--- src/rtl/path_probe_pkg.sv ---
// rtl/path_probe_pkg.sv - shared state and path-select definitions for path_probe_ctrl
package path_probe_pkg;

  typedef enum logic [1:0] {
    IDLE    = 2'd0,
    SETUP   = 2'd1,
    MEASURE = 2'd2,
    REPORT  = 2'd3
  } state_t;

  localparam logic [2:0] SEL_A   = 3'd0;
  localparam logic [2:0] SEL_B   = 3'd1;
  localparam logic [2:0] SEL_C   = 3'd2;
  localparam logic [2:0] SEL_D   = 3'd3;
  localparam logic [2:0] SEL_SRC = 3'd4;
  localparam logic [2:0] SEL_MAX = 3'd4;

  // a..d pattern held before launch: every input high except the one under test
  function automatic logic [3:0] setup_drive(input logic [2:0] s);
    logic [3:0] m;
    m = 4'h0;
    if (s < SEL_SRC) m = ~(4'b0001 << s[1:0]);
    return m;
  endfunction

endpackage

--- src/rtl/path_probe_ctrl_sync2.sv ---
// rtl/path_probe_ctrl_sync2.sv - two-flop single-bit synchronizer for sensed cell outputs
module sync2 (
  input  logic clk,
  input  logic rst,
  input  logic d,
  output logic q
);

  logic meta;

  always_ff @(posedge clk) begin
    if (rst) begin
      meta <= 1'b0;
      q    <= 1'b0;
    end else begin
      meta <= d;
      q    <= meta;
    end
  end

endmodule

--- src/rtl/path_probe_ctrl.sv ---
// rtl/path_probe_ctrl.sv - launch/sense path-delay sequencer for the AND-tree cell
// Optional PATH_PROBE_SYNC_EN: synchronize out_i/dest_i and remove the 2-cycle sync latency from delay.
module path_probe_ctrl
  import path_probe_pkg::*;
#(
  parameter int CNT_W   = 8,
  parameter int TIMEOUT = 255,
  parameter int SETTLE  = 4
) (
  input  logic             clk,
  input  logic             rst,
  input  logic             start,
  input  logic [2:0]       sel,
  output logic             a_o,
  output logic             b_o,
  output logic             c_o,
  output logic             d_o,
  output logic [3:0]       src_o,
  input  logic             out_i,
  input  logic             dest_i,
  output logic             busy,
  output logic             done,
  output logic [CNT_W-1:0] delay,
  output logic             timeout,
  output logic             err
);

  localparam int SC_W = (SETTLE < 2) ? 1 : $clog2(SETTLE);

  state_t           state;
  logic [2:0]       sel_r;
  logic [CNT_W-1:0] cnt;
  logic [SC_W-1:0]  sc;
  logic             out_s;
  logic             dest_s;
  logic             sense;
  logic             sel_ok;
  logic [CNT_W-1:0] rep;
  logic [3:0]       abcd;

`ifdef PATH_PROBE_SYNC_EN
  sync2 u_sync_out  (.clk(clk), .rst(rst), .d(out_i),  .q(out_s));
  sync2 u_sync_dest (.clk(clk), .rst(rst), .d(dest_i), .q(dest_s));
  assign rep = (cnt >= CNT_W'(2)) ? cnt - CNT_W'(2) : '0;
`else
  assign out_s  = out_i;
  assign dest_s = dest_i;
  assign rep    = cnt;
`endif

  assign sel_ok = (sel_r <= SEL_MAX);
  assign sense  = (sel_r == SEL_SRC) ? dest_s : out_s;

  // An invalid sel still spends one busy cycle in SETUP (with no drives) so done
  // lands two cycles after start, then reports err.
  always_ff @(posedge clk) begin
    if (rst) begin
      state   <= IDLE;
      sel_r   <= '0;
      cnt     <= '0;
      sc      <= '0;
      delay   <= '0;
      timeout <= 1'b0;
      err     <= 1'b0;
    end else begin
      case (state)
        IDLE: begin
          if (start) begin
            sel_r   <= sel;
            sc      <= '0;
            timeout <= 1'b0;
            err     <= 1'b0;
            state   <= SETUP;
          end
        end
        SETUP: begin
          if (!sel_ok) begin
            delay <= '0;
            err   <= 1'b1;
            state <= REPORT;
          end else if (sc == SC_W'(SETTLE - 1)) begin
            if (sense) begin
              delay <= '0;
              err   <= 1'b1;
              state <= REPORT;
            end else begin
              cnt   <= '0;
              state <= MEASURE;
            end
          end else begin
            sc <= sc + 1'b1;
          end
        end
        MEASURE: begin
          if (sense) begin
            delay <= rep;
            state <= REPORT;
          end else if (cnt == CNT_W'(TIMEOUT)) begin
            delay   <= CNT_W'(TIMEOUT);
            timeout <= 1'b1;
            state   <= REPORT;
          end else begin
            cnt <= cnt + 1'b1;
          end
        end
        default: state <= IDLE;
      endcase
    end
  end

  always_comb begin
    abcd  = 4'h0;
    src_o = 4'h0;
    case (state)
      SETUP:   if (sel_ok) abcd = setup_drive(sel_r);
      MEASURE: begin
        if (sel_r == SEL_SRC) src_o = 4'hF;
        else                  abcd  = 4'hF;
      end
      default: abcd = 4'h0;
    endcase
  end

  assign {d_o, c_o, b_o, a_o} = abcd;
  assign busy = (state != IDLE);
  assign done = (state == REPORT);

endmodule

--- config.mk ---
export PLATFORM = ihp-sg13g2
export DESIGN_NAME = path_probe_ctrl
export DESIGN_NICKNAME = d
export VERILOG_FILES = /design/src/rtl/path_probe_pkg.sv /design/src/rtl/path_probe_ctrl_sync2.sv /design/src/rtl/path_probe_ctrl.sv
export SDC_FILE = /design/constraint.sdc
export NUM_CORES = 1
export LEC_CHECK = 0
export ABC_AREA = 1
export BUFFER_PORTS_ARGS = -buffer_cell sg13g2_buf_4
export CAP_MARGIN = 0
export CORE_UTILIZATION = 56
export CTS_BUF_LIST = sg13g2_buf_8 sg13g2_buf_16
export DETAILED_ROUTE_END_ITERATION = 12
export GPL_TIMING_DRIVEN = 0
export PLACE_DENSITY = 0.85
export SYNTH_ARGS = -nofsm -noshare
export SYNTH_HDL_FRONTEND = slang
export SYNTH_SLANG_ARGS = --single-unit
--- constraint.sdc ---
create_clock -name clk -period 1.8 [get_ports clk]
set_input_delay 0.36 -clock clk [delete_from_list [all_inputs] [get_ports clk]]
set_output_delay 0.36 -clock clk [all_outputs]
set_load 0.05 [all_outputs]
# [Word-level counts from Yosys, hierarchy flattened]
# Cells that the tools add are included.
[word_totals] latch_bits=0 romBits=0 reg_bits=25 mem_bits_rw=0 n_memories=0 wordCells=80
[op_classes] n_mul=0 shift=1 n_addsub=2 n_mux=38 eq_ne=17 n_div=0 n_reduce_logical=12 bitwise_logic=1 order_cmp=2
[ops] op="8-bit 2-to-1 mux" count=10
[ops] op="8-bit one-hot mux with 2 select lines" count=2
[ops] op="4-bit 2-to-1 mux" count=5
[ops] op="2-bit 2-to-1 mux" count=8
[ops] op="2-bit != test, second input constant" count=8
[ops] op="4-bit AND reduction" count=4
[ops] op="3-bit != test, second input constant" count=3
[ops] op="8-bit by 1-bit adder with 8-bit output, second input constant" count=1
[ops] op="8-bit == test, second input constant" count=1
[ops] op="1-bit 2-to-1 mux" count=8
[ops] op="4-bit one-hot mux with 2 select lines" count=1
[ops] op="2-bit nonzero test" count=4
[ops] op="2-bit == test, second input constant" count=3
[ops] op="2-bit one-hot mux with 3 select lines" count=1
[ops] op="6-bit AND reduction" count=1
[ops] op="4-bit NOT" count=1
[ops] op="1-bit one-hot mux with 2 select lines" count=2
[ops] op="2-bit one-hot mux with 2 select lines" count=1
[ops] op="1-bit by 2-bit << shifter with 4-bit output, first input constant" count=1
[ops] op="3-bit == test, second input constant" count=1
[ops] op="3-bit <= comparator, second input constant" count=1
[ops] op="3-bit less-than comparator, second input constant" count=1
[ops] op="3-bit AND reduction" count=1
[ops] op="2-bit by 1-bit adder with 2-bit output, second input constant" count=1
[ops] op="other kinds (3)" count=3

# [Logic depth before layout (Yosys ltp)]
# Gate-level depths: netlist (run 1).
[depth] ltp_word=6 depth_mapped=12

# [Least setup slack after synthesis (run 1)]
# No wires, ideal clock.
[synth_timing] kind="flip-flop to output port" start="register state[1]" end="output port src_o[1]" path_slack_ns=0.306 path_stages_with_launch=6 n_path_buf=1 arrival_time_ns=1.134 path_cell_list="dfrbpq_1 -> inv_1 -> nor2_2 -> inv_2 -> nor2_1 -> buf_1"
[synth_via] elab_chain_cells=2
[synth_rtl] item="start, declared" line="path_probe_ctrl.sv:30" text="state_t state;"
[synth_rtl] item="start signal, assigned" line="path_probe_ctrl.sv:58" text="state <= IDLE;"
[synth_rtl] item="start signal, assigned" line="path_probe_ctrl.sv:73" text="state <= SETUP;"
[synth_rtl] item="start signal, assigned" line="path_probe_ctrl.sv:80" text="state <= REPORT;"
[synth_rtl] item="2-bit == test" line="path_probe_ctrl.sv:114" text="case (state)"
[synth_rtl] item="4-bit 2-to-1 mux" line="path_probe_ctrl.sv:114"
[synth_rtl] item="end, declared" line="path_probe_ctrl.sv:18" text="output logic [3:0] src_o,"
# Every way passes these cells.

# [Final worst setup path (run 1)]
[layout_timing] start="register state[1]" end="register delay[1]"
[layout_via] elab_chain_cells=3 word_cells_on_any_way=8 classes_between="5 x eq/ne; 1 x mux; 2 x reduce/logical"
[layout_rtl] item="2-bit == test or 2-bit by 1-bit == test with 1-bit output (tied branches)" line="path_probe_ctrl.sv:66" text="case (state)"
[layout_rtl] item="3-bit != test (no line) or 2-bit nonzero test (tied branches)"
[layout_rtl] item="4-bit AND reduction (no line)"
[layout_rtl] item="end signal, assigned" line="path_probe_ctrl.sv:96" text="delay <= rep;"
[layout_rtl] item="end signal, assigned" line="path_probe_ctrl.sv:99" text="delay <= CNT_W'(TIMEOUT);"
[layout_rtl] item="end, declared" line="path_probe_ctrl.sv:23" text="output logic [CNT_W-1:0] delay,"
# Parallel ways exist; a longest one is shown, timed or not.
# A chain may end at the register's enable or synchronous reset.

==> out/metrics.cfg, run 1 <==
[run_status]
outcome = finished, final reports clean

[pwr]
internal_power_mw = 1.45
seqPwrFrac_pct = 44.4
p_switching_mw = 0.769
combPwrFrac_pct = 40.0
clkPwrFrac_pct = 15.6
p_sw_share_pct = 34.7
powerDensity_mw_per_mm2 = 628
power_mw = 2.22
p_leak_nw = 94.9
vdd_drop_max_mv = 5.77

[place]
place_inst = 264
dp_hpwl_um = 3940
io_buffer_count = 27
place_ws_ns = -0.0185
gp_congestion = 0.455

[finish]
syn_to_final_growth_pct = 28.4
final_core_util_pct = 74.6
nets = 282
final_common_cell = nand2_1
n_antenna_cell = 0
drive_gt1_share_pct = 21.1
fin_cells = 275
layout_common_cells = nand2_1, nor2_1, buf_4, inv_1

[cts]
clock_sinks = 25
holdBufCountCts = 0
cts_tree = done
clock_latency_ns = 0.14
clockBufferDepth = 2
cts.reportedPaths.clkPinSlew_ns = 0.03
ctsHtreeMaxLevel = 2
cts_buffers = 5
root_buffer = buf_8

[detailed_routing]
vias = 1428
drt-initial-drc-count = 41
drtAntennaViolNets = 0
viasPerCell = 5.19
wl_um = 4830
wl_per_cell_um = 17.5
drc = 0
dr.pass1.iters = 4

[run]
cap_violations = 0

[timing]
slew_headroom_pct = 91.8
min_period_over_period_pct = 91.8
fin_worst_hold_slack_ns = 0.301
hold_violations = 0
setup_viol = 0
final-max-slew-violation-count = 0
worstMarginPinSlew_ns = 0.205
fmax_ghz = 0.605
rsz0062_at_grt = false
finalCriticalPeriod_ns = 1.65
fin_skew_ns = 0.00359
setup_ws_ns = 0.148
drv_fanout = 0

[global_routing]
grt_pass1_wl_um = 8140
grt_usage_pct = 6.61
grt_overflow_total = 0
grt_antenna_before_repair = 0
grt_pass1_vias = 1439
grt_max_degree = 9

[worst_hold_path]
whs_endpoint = err
hold_depth = 2
holdCritPathClass = reg2reg
min_from = err

[worst_setup_path]
reg2reg_slack_ns = 0.15
crit_path_end_kind = flip-flop
start_kind = flip-flop
crit_required_ns = 1.83
rr_worst_depth = 13
cp_max_fo = 8
worstReg2RegEnd = delay[1]
r2r-start = state[1]
arrival_ns = 1.68
crit_type = reg2reg

[synth]
synth-seq-area-share_pct = 44.6
ys_types = 23
yosysWarnings = 1
synthCells = 205
synth_area_mm2 = 0.00275
postSynthAreaPerCell_um2 = 13.4
synth-seq-cells = 25

[floorplan]
die_area_mm2 = 0.0110
rows = 18
tap_cells = 0
core_area_mm2 = 0.00474
start_util_pct = 58.0
io_pins = 28
die_w_um = 105
fp.dieH_um = 105

what timing repair did:
item	in CTS	in global routing
hold endpoints to repair	0	0
setup buffers	1	2
pin swaps	1	1
setup endpoints to repair	6	6
resized for setup	0	1
gates cloned	0	0
how the worst max path moves through the flow:
stage	startpoint	end	slack, ns	depth (start not counted)
after detailed placement	cnt[0]	delay[1]	-0.02	11
after global placement	cnt[0]	delay[4]	0.25	10
after CTS	state[1]	delay[1]	0.01	13
after global routing	state[1]	delay[1]	0.007	13
final	state[1]	delay[1]	0.15	13
after floorplan	state[1]	src_o[1]	0.31	5
synthesized netlist by cell type:
cell / count / area share (%)
a22oi_1: 1 / 0.39
o21ai_1: 18 / 5.9
nor3_2: 1 / 0.59
nand4_1: 1 / 0.40
buf_1: 4 / 1.1
nor2_1: 31 / 8.2
nand3_1: 11 / 3.6
nand2_2: 8 / 3.2
inv_2: 1 / 0.26
nand2b_1: 3 / 0.99
buf_8: 3 / 2.6
nand3b_1: 1 / 0.46
nor4_1: 1 / 0.40
nor3_1: 4 / 1.3
dfrbpq_1: 25 / 45
nor2b_2: 1 / 0.46
a21o_1: 1 / 0.46
nor2_2: 11 / 4.4
a21oi_1: 20 / 6.6
nand2_1: 33 / 8.7
nor2b_1: 2 / 0.66
inv_1: 23 / 4.6
tiehi: 1 / 0.26
final cells by class:
type	count	area, um^2
plain buffers	7	99.8
inverters	24	132
tie cells	25	181
flip-flops and latches	25	1220
fillers	233	1200
multi-input cells	148	1280
clock inverters	3	16.3
clock buffers	5	118
repair buffers	38	474
sequential cells by signal, indices dropped and copies added, names as in the netlist:
| name | count |
|---|---|
| cnt | 8 |
| delay | 8 |
| sel_r | 3 |
| sc | 2 |
| state | 2 |
| err | 1 |
| timeout | 1 |
worst max-delay path: stages (launching register included):
cell      delay [ns]
dfrbpq_1        0.21
inv_1           0.05
nor2_2          0.15
inv_2           0.06
buf_1           0.15
nor2_2          0.15
nand2_2         0.08
nand2_2         0.05
buf_2           0.13
nand2_2         0.09
buf_8           0.09
buf_1           0.15
nor2_1          0.11
nor2_2          0.05
kinds of logic (layout without fill, tap and decap cells):
family          count (synthesis)  after routing  synth area share (%)
compound gates                 40             40                  13.4
buf+inv                        31             77                  8.45
flops                          25             25                  44.6
other cells                     1             25                 0.264
simple gates                  108            108                  33.3
power groups by stage:
| stage | Clock (mW) | Sequential [mW] | Combinational, mW |
|---|---|---|---|
| after floorplan | 0 | 1.07 | 0.510 |
| after global placement | 0 | 0.986 | 0.850 |
| after detailed placement | 0 | 0.992 | 0.878 |
| after CTS | 0.355 | 0.985 | 0.882 |
| after global routing | 0.379 | 0.996 | 0.969 |
| final | 0.346 | 0.984 | 0.886 |
routing by layer:
layer   wire [um]  GRT usage, %  up-vias  part of all wire (%)
Metal1          -             -      791                     -
Metal5          0             0        -                     0
Metal2       2780          17.5      618                    58
Metal3       1920          9.72       19                    40
Metal4        121         0.223        0                   2.5
stage by stage:
stage | setup TNS, ns | cell area [um^2]
final | 0 | 3530
after global routing | 0 | 3530
after CTS | 0 | 3510
after detailed placement | -0.0665 | 3370
after global placement | 0 | 3310
after floorplan | 0 | 2920
Note: power is estimated with default switching activity, not from simulation.
==> run 2: changes to the inputs <==
--- a/config.mk
+++ b/config.mk
@@ -13,6 +13,7 @@
 export DETAILED_ROUTE_END_ITERATION = 12
 export GPL_TIMING_DRIVEN = 0
 export PLACE_DENSITY = 0.85
+export SETUP_SLACK_MARGIN = 0.5
 export SYNTH_ARGS = -nofsm -noshare
 export SYNTH_HDL_FRONTEND = slang
 export SYNTH_SLANG_ARGS = --single-unit
==> run 2 against run 1 <==
  * Final cell count up 17%
  * Core utilization is 13 points higher
  * Clock power rose by 5%
  * Setup slack improved by 0.19 ns
  * Count of clock-buffer cells in the layout is the same
  * Sequential power rose by 0.6%
  * Combinational power is 35% higher
  * Die area did not move
  * First-iteration DRC count rose to 4.4 times the previous value
  * Routed wire length grew 63%
  * Critical path depth increased by 4
  * Power increased by 15%
==> out/metrics.cfg, run 2 (synthesized netlist as in run 1, its figures left out) <==
[timing]
setup_viol = 0  ; unchanged
slew_headroom_pct = 92.1  ; +0.23 points
min_period_over_period_pct = 81.2  ; -11 points
finalCriticalPeriod_ns = 1.46  ; -0.191 ns
worstMarginPinSlew_ns = 0.199  ; -0.00576 ns
hold_violations = 0  ; unchanged
setup_ws_ns = 0.339  ; +0.191 ns
final-max-slew-violation-count = 0  ; unchanged
fin_worst_hold_slack_ns = 0.313  ; +0.0119 ns
fmax_ghz = 0.684  ; +13%
fin_skew_ns = 0.00378  ; +0.000191 ns
drv_fanout = 0  ; unchanged
rsz0062_at_grt = true

[finish]
n_antenna_cell = 0  ; unchanged
syn_to_final_growth_pct = 50.9
final_common_cell = buf_1
drive_gt1_share_pct = 33.5  ; +12 points
top_regs = cnt (8), delay (8), sel_r (3)
final_core_util_pct = 87.6  ; +13 points
nets = 329  ; +17%
layout_common_cells = buf_1, nand2_1, tiehi, buf_4, nor2_2

[floorplan]
die_w_um = 105  ; unchanged
tap_cells = 0  ; unchanged
die_area_mm2 = 0.0110  ; unchanged
rows = 18  ; unchanged
start_util_pct = 58.0  ; unchanged
core_area_mm2 = 0.00474  ; unchanged
fp.dieH_um = 105  ; unchanged
io_pins = 28  ; unchanged

[global_routing]
grt_use_metal4_pct = 0.581  ; +0.36 points
metal3_usage_pct = 10.9  ; +1.1 points
grt_antenna_before_repair = 0  ; unchanged
busiest_layer = Metal2
use_metal2_pct = 23.2  ; +5.7 points
grt_pass1_vias = 1648  ; +15%
grt_usage_pct = 8.23  ; +1.6 points
grt_max_degree = 9  ; unchanged
grt_pass1_wl_um = 9990  ; +23%
grt_overflow_total = 0  ; unchanged

[detailed_routing]
wl_um = 7890  ; +63%
dr.pass1.iters = 4  ; unchanged
drc = 0  ; unchanged
vias = 1927  ; +35%
wl_per_cell_um = 24.5  ; +40%
drt-initial-drc-count = 179  ; +340%
viasPerCell = 5.98  ; +15%
drtAntennaViolNets = 0  ; unchanged

[cts]
cts.reportedPaths.clkPinSlew_ns = 0.03  ; about the same
root_buffer = buf_8
clock_sinks = 25  ; unchanged
cts_tree = done
cts_buffers = 5  ; unchanged
clockBufferDepth = 2  ; unchanged
holdBufCountCts = 0  ; unchanged
clock_latency_ns = 0.15  ; about the same
ctsHtreeMaxLevel = 2  ; unchanged

[worst_setup_path]
cp_max_fo = 3  ; -5
crit_type = reg2reg
crit_chain = inv_2, nor2_2, buf_1, buf_1, buf_1, buf_1, buf_1, buf_2, buf_2, buf_1, buf_1, buf_2, buf_1, nand3b_1, nand3_1, nand2_1, nor2_1
cp_top_family = buffers and inverters
start_kind = flip-flop
arrival_ns = 1.49  ; -0.19 ns
crit_path_end_kind = flip-flop
cp_slowest_stage_delay_ns = 0.19  ; -0.02 ns
crit_required_ns = 1.83  ; about the same
worst-path-buf-inv = 12  ; +6
r2r-start = state[1]
crit_path_top_delay_cell = dfrbpq_2
crit_path_frequent_cell = buf_1
worstSetupStartpoint = state[1]

[place]
io_buffer_count = 27  ; unchanged
gp_congestion = 0.471  ; +3.6%
dp_hpwl_um = 3870  ; -2.0%
place_ws_ns = -0.0354  ; -0.0169 ns

[worst_hold_path]
min_from = err
holdCritPathClass = reg2reg

[pwr]
combPwrFrac_pct = 47.0  ; +7.0 points
internal_power_mw = 1.62  ; +12%
clkPwrFrac_pct = 14.2  ; -1.4 points
seqPwrFrac_pct = 38.7  ; -5.7 points
powerDensity_mw_per_mm2 = 617  ; -1.7%
p_sw_share_pct = 36.7  ; +2.0 points
power_mw = 2.56  ; +15%
vdd_drop_max_mv = 7.27  ; +26%
p_switching_mw = 0.938  ; +22%
p_leak_nw = 75.1  ; -21%

[run]
cap_violations = 0  ; unchanged

[run_status]
outcome = finished, final reports clean

==> run 2: changes by cell type in the layout (fill, tap and decap cells not counted), moves of 5 or more <==
cell      change
buf_2         +9
nand2_2       +6
buf_8         +7
dfrbpq_1      -7
nor2_1       -11
inv_2         +5
nand2_1       -6
dfrbpq_2      +7
nor2_2       +11
inv_1         -5
buf_1        +32
==> run 2: power by group through the flow <==
stage          Clock [mW]  Sequential [mW]  Combinational [mW]
2_1_floorplan           0             1.08               0.516
3_3_place_gp            0            0.988               0.856
3_5_place_dp            0            0.993               0.885
4_1_cts             0.362            0.987                1.00
5_1_grt             0.382             1.00                1.29
6_report            0.364            0.990                1.20
==> run 2: cell type report <==
class                      count  area, um^2
sequential                    25        1240
clock inverter                 3        16.3
multi-input combinational    148        1380
timing repair buffer          85         963
tie                           25         181
inverter                      24         142
buffer                         7         105
clock buffer                   5         118
fill                         163         588
==> run 2: timing repair <==
| item | 4_1_cts | 5_1_grt |
|---|---|---|
| gates resized for setup | 24 | 34 |
| setup endpoints to repair | 24 | 24 |
| pin swaps | 15 | 19 |
| setup buffers | 33 | 17 |
==> run 2: through the flow <==
stage,TNS (ns),std cells,instance area (um^2)
after CTS,0,305,3860
final,0,322,4150
after detailed placement,-0.0642,264,3390
after global placement,0,256,3330
after global routing,0,322,4150
after floorplan,0,229,2940
==> run 2: worst paths after layout <==
path	end	slack [ns]	cells after the start
worst max-delay path	cnt[2]	0.34	17
worst min-delay path	err	0.31	2
worst max register to register	cnt[2]	0.34	17
worst min register to register	err	0.31	2
==> run 2: worst min-delay path, stage by stage, from the launching register on <==
cell	delay (ns)
dfrbpq_1	0.19
a21oi_1	0.05
nor3_1	0.04
==> run 2: layer usage <==
layer   vias to the layer above  share of wire [%]  wire [um]
Metal1                      890                  -          -
Metal2                      884                 50       3940
Metal3                      153                 37       2910
Metal4                        0                 13       1040
Metal5                        -                  0          0
==> run 3: changes to the inputs <==
--- a/config.mk
+++ b/config.mk
@@ -8,11 +8,11 @@
 export ABC_AREA = 1
 export BUFFER_PORTS_ARGS = -buffer_cell sg13g2_buf_4
 export CAP_MARGIN = 0
-export CORE_UTILIZATION = 56
+export CORE_UTILIZATION = 51
 export CTS_BUF_LIST = sg13g2_buf_8 sg13g2_buf_16
 export DETAILED_ROUTE_END_ITERATION = 12
 export GPL_TIMING_DRIVEN = 0
-export PLACE_DENSITY = 0.85
+export PLACE_DENSITY = 0.81
 export SETUP_SLACK_MARGIN = 0.5
 export SYNTH_ARGS = -nofsm -noshare
 export SYNTH_HDL_FRONTEND = slang
==> constraint.sdc (replaced) <==
create_clock -name clk -period 1.3 [get_ports clk]
set_input_delay 0.26 -clock clk [delete_from_list [all_inputs] [get_ports clk]]
set_output_delay 0.26 -clock clk [all_outputs]
set_load 0.05 [all_outputs]
==> run 3 against run 2 <==
  * The run now ends with negative setup slack unresolved
  * Sequential share of layout area decreased by 3.7 points
  * First-iteration DRC count increased by 11%
  * Clock power is 36% higher
  * Routed wire length rose by 21%
  * Register-to-register slack got worse by 0.46 ns
  * Worst hold slack got worse by 0.048 ns
  * Final cell count up 7.5%
==> out/metrics.cfg, run 3 (synthesized netlist as in run 1, its figures left out) <==
[detailed_routing]
dr.pass1.iters = 4  ; unchanged
wl_per_cell_um = 27.7  ; +13%
vias = 2092  ; +8.6%
wl_um = 9570  ; +21%
route.metal4.wl_um = 1480  ; +42%
viasPerCell = 6.05  ; +1.0%
drt-initial-drc-count = 199  ; +11%
drc = 0  ; unchanged
metal3_length_um = 3360  ; +15%
top_layer = Metal4
drtAntennaViolNets = 0  ; unchanged
wl_metal2_um = 4740  ; +20%

[floorplan]
io_pins = 28  ; unchanged
fp.dieH_um = 108  ; +3.2%
rows = 19  ; +1
core_area_mm2 = 0.00524  ; +11%
die_area_mm2 = 0.0118  ; +6.5%
tap_cells = 0  ; unchanged
start_util_pct = 52.5  ; -5.6 points
die_w_um = 108  ; +3.2%

[global_routing]
grt_overflow_total = 0  ; unchanged
grt_max_degree = 9  ; unchanged
grt_pass1_wl_um = 11800  ; +18%
grt_usage_pct = 8.95  ; +0.72 points
grt_antenna_before_repair = 0  ; unchanged
grt_pass1_vias = 1845  ; +12%

[finish]
fillCellCount = 112  ; -31%
multiInputGateArea_mm2 = 0.00149  ; +7.7%
layout_common_cells = buf_1, nor2_2, buf_8, tiehi, nand2_2
nets = 353  ; +7.3%
syn_to_final_growth_pct = 72.9
ff_latch_area_mm2 = 0.00124  ; +0.29%
final_common_cell = buf_1
top_regs = cnt (8), delay (8), sel_r (3)
fin_cells = 346  ; +7.5%
n_antenna_cell = 0  ; unchanged
drive_gt1_share_pct = 44.8  ; +11 points

[place]
io_buffer_count = 27  ; unchanged
dp_hpwl_um = 3960  ; +2.4%
place_inst = 264  ; unchanged
place_ws_ns = -0.486  ; -0.451 ns
gp_congestion = 0.478  ; +1.5%

[timing]
slew_headroom_pct = 91.0  ; -1.1 points
rsz0062_at_grt = true
final-max-slew-violation-count = 0  ; unchanged
hold_violations = 0  ; unchanged
worstMarginPinSlew_ns = 0.226  ; +0.0264 ns
fin_worst_hold_slack_ns = 0.265  ; -0.0478 ns
setup_ws_ns = -0.120  ; -0.459 ns
drv_fanout = 0  ; unchanged
finalCriticalPeriod_ns = 1.42  ; -0.0407 ns
min_period_over_period_pct = 109  ; +28 points
fin_skew_ns = 0.00275  ; -0.00103 ns
setup_viol = 24  ; +24
fmax_ghz = 0.704  ; +2.9%

[cts]
clock_sinks = 25  ; unchanged
holdBufCountCts = 0  ; unchanged
ctsHtreeMaxLevel = 2  ; unchanged
cts_buffers = 5  ; unchanged
clock_latency_ns = 0.15  ; about the same
cts.reportedPaths.clkPinSlew_ns = 0.03  ; about the same
clockBufferDepth = 2  ; unchanged
cts_tree = done
root_buffer = buf_8

[worst_setup_path]
crit_chain = nand3_1, nor3_2, buf_1, buf_1, buf_1, buf_1, buf_1, buf_2, nand2_2, nor2b_2, nand3_1, a21oi_1
crit_path_frequent_cell = buf_1
cp_max_fo = 3  ; unchanged
arrival_ns = 1.43  ; -0.06 ns
crit_path_top_delay_cell = dfrbpq_2
crit_type = reg2reg
crit_required_ns = 1.31  ; -0.52 ns
start_kind = flip-flop
crit_path_end_kind = flip-flop
cp_slowest_stage_delay_ns = 0.19  ; about the same

[pwr]
p_leak_nw = 94.4  ; +26%
power_mw = 4.06  ; +59%
powerDensity_mw_per_mm2 = 855  ; +39%
vdd_drop_max_mv = 7.01  ; -3.6%

[run_status]
violations = negative setup slack
outcome = complete, but fails checks

[worst_hold_path]
holdCritPathClass = in2reg

[run]
cap_violations = 0  ; unchanged

## run 3: what timing repair did
action	4_1_cts	5_1_grt
pin swaps	22	29
resized for setup	64	43
setup buffers	48	26
endpoints found under the hold margin	0	0
gates cloned	0	0
setup endpoints to repair	34	36
## run 3: power by group
group          switching, mW  total, mW  internal, mW
clock network          0.205      0.496         0.291
registers             0.0999       1.39          1.29
logic                   1.20       2.18         0.980
## run 3: final cells by class
type / count / area share (%)
Inverter: 24 / 3.36
Clock inverter: 3 / 0.344
Buffer: 7 / 3.32
Clock buffer: 5 / 2.48
Sequential cell: 25 / 26.1
Multi-Input combinational cell: 148 / 31.4
Timing Repair Buffer: 109 / 29.2
Tie cell: 25 / 3.82
## run 3: critical path, delay by kind of cell (launching register included)
kind | cells | cell delay (ns)
compound gates | 1 | 0.13
buf+inv | 6 | 0.49
flops | 1 | 0.19
simple gates | 5 | 0.46
## run 3: routing by layer
layer / GRT usage [%] / vias up
Metal1: - / 931
Metal4: 1.46 / 0
Metal2: 25.3 / 973
Metal5: 0 / -
Metal3: 11.2 / 188
## run 3: per-stage QoR
step / util [%] / TNS (ns) / instance area [um^2]
floorplan: - / 0 / 3010
global placement: 65.0 / -2.21 / 3410
detailed placement: 66.1 / -4.74 / 3460
CTS: 83.3 / 0 / 4370
global route: 90.7 / -2.84 / 4750
finish: 90.7 / -1.16 / 4750
## run 3: final timing paths
check / startpoint / endpoint / slack [ns] / depth (start not counted)
hold reg to reg: sc[1] / sc[1] / 0.32 / 2
hold / removal: rst / cnt[4] / 0.27 / 2
setup reg to reg: cnt[2] / cnt[7] / -0.12 / 12
setup / recovery: cnt[2] / cnt[7] / -0.12 / 12
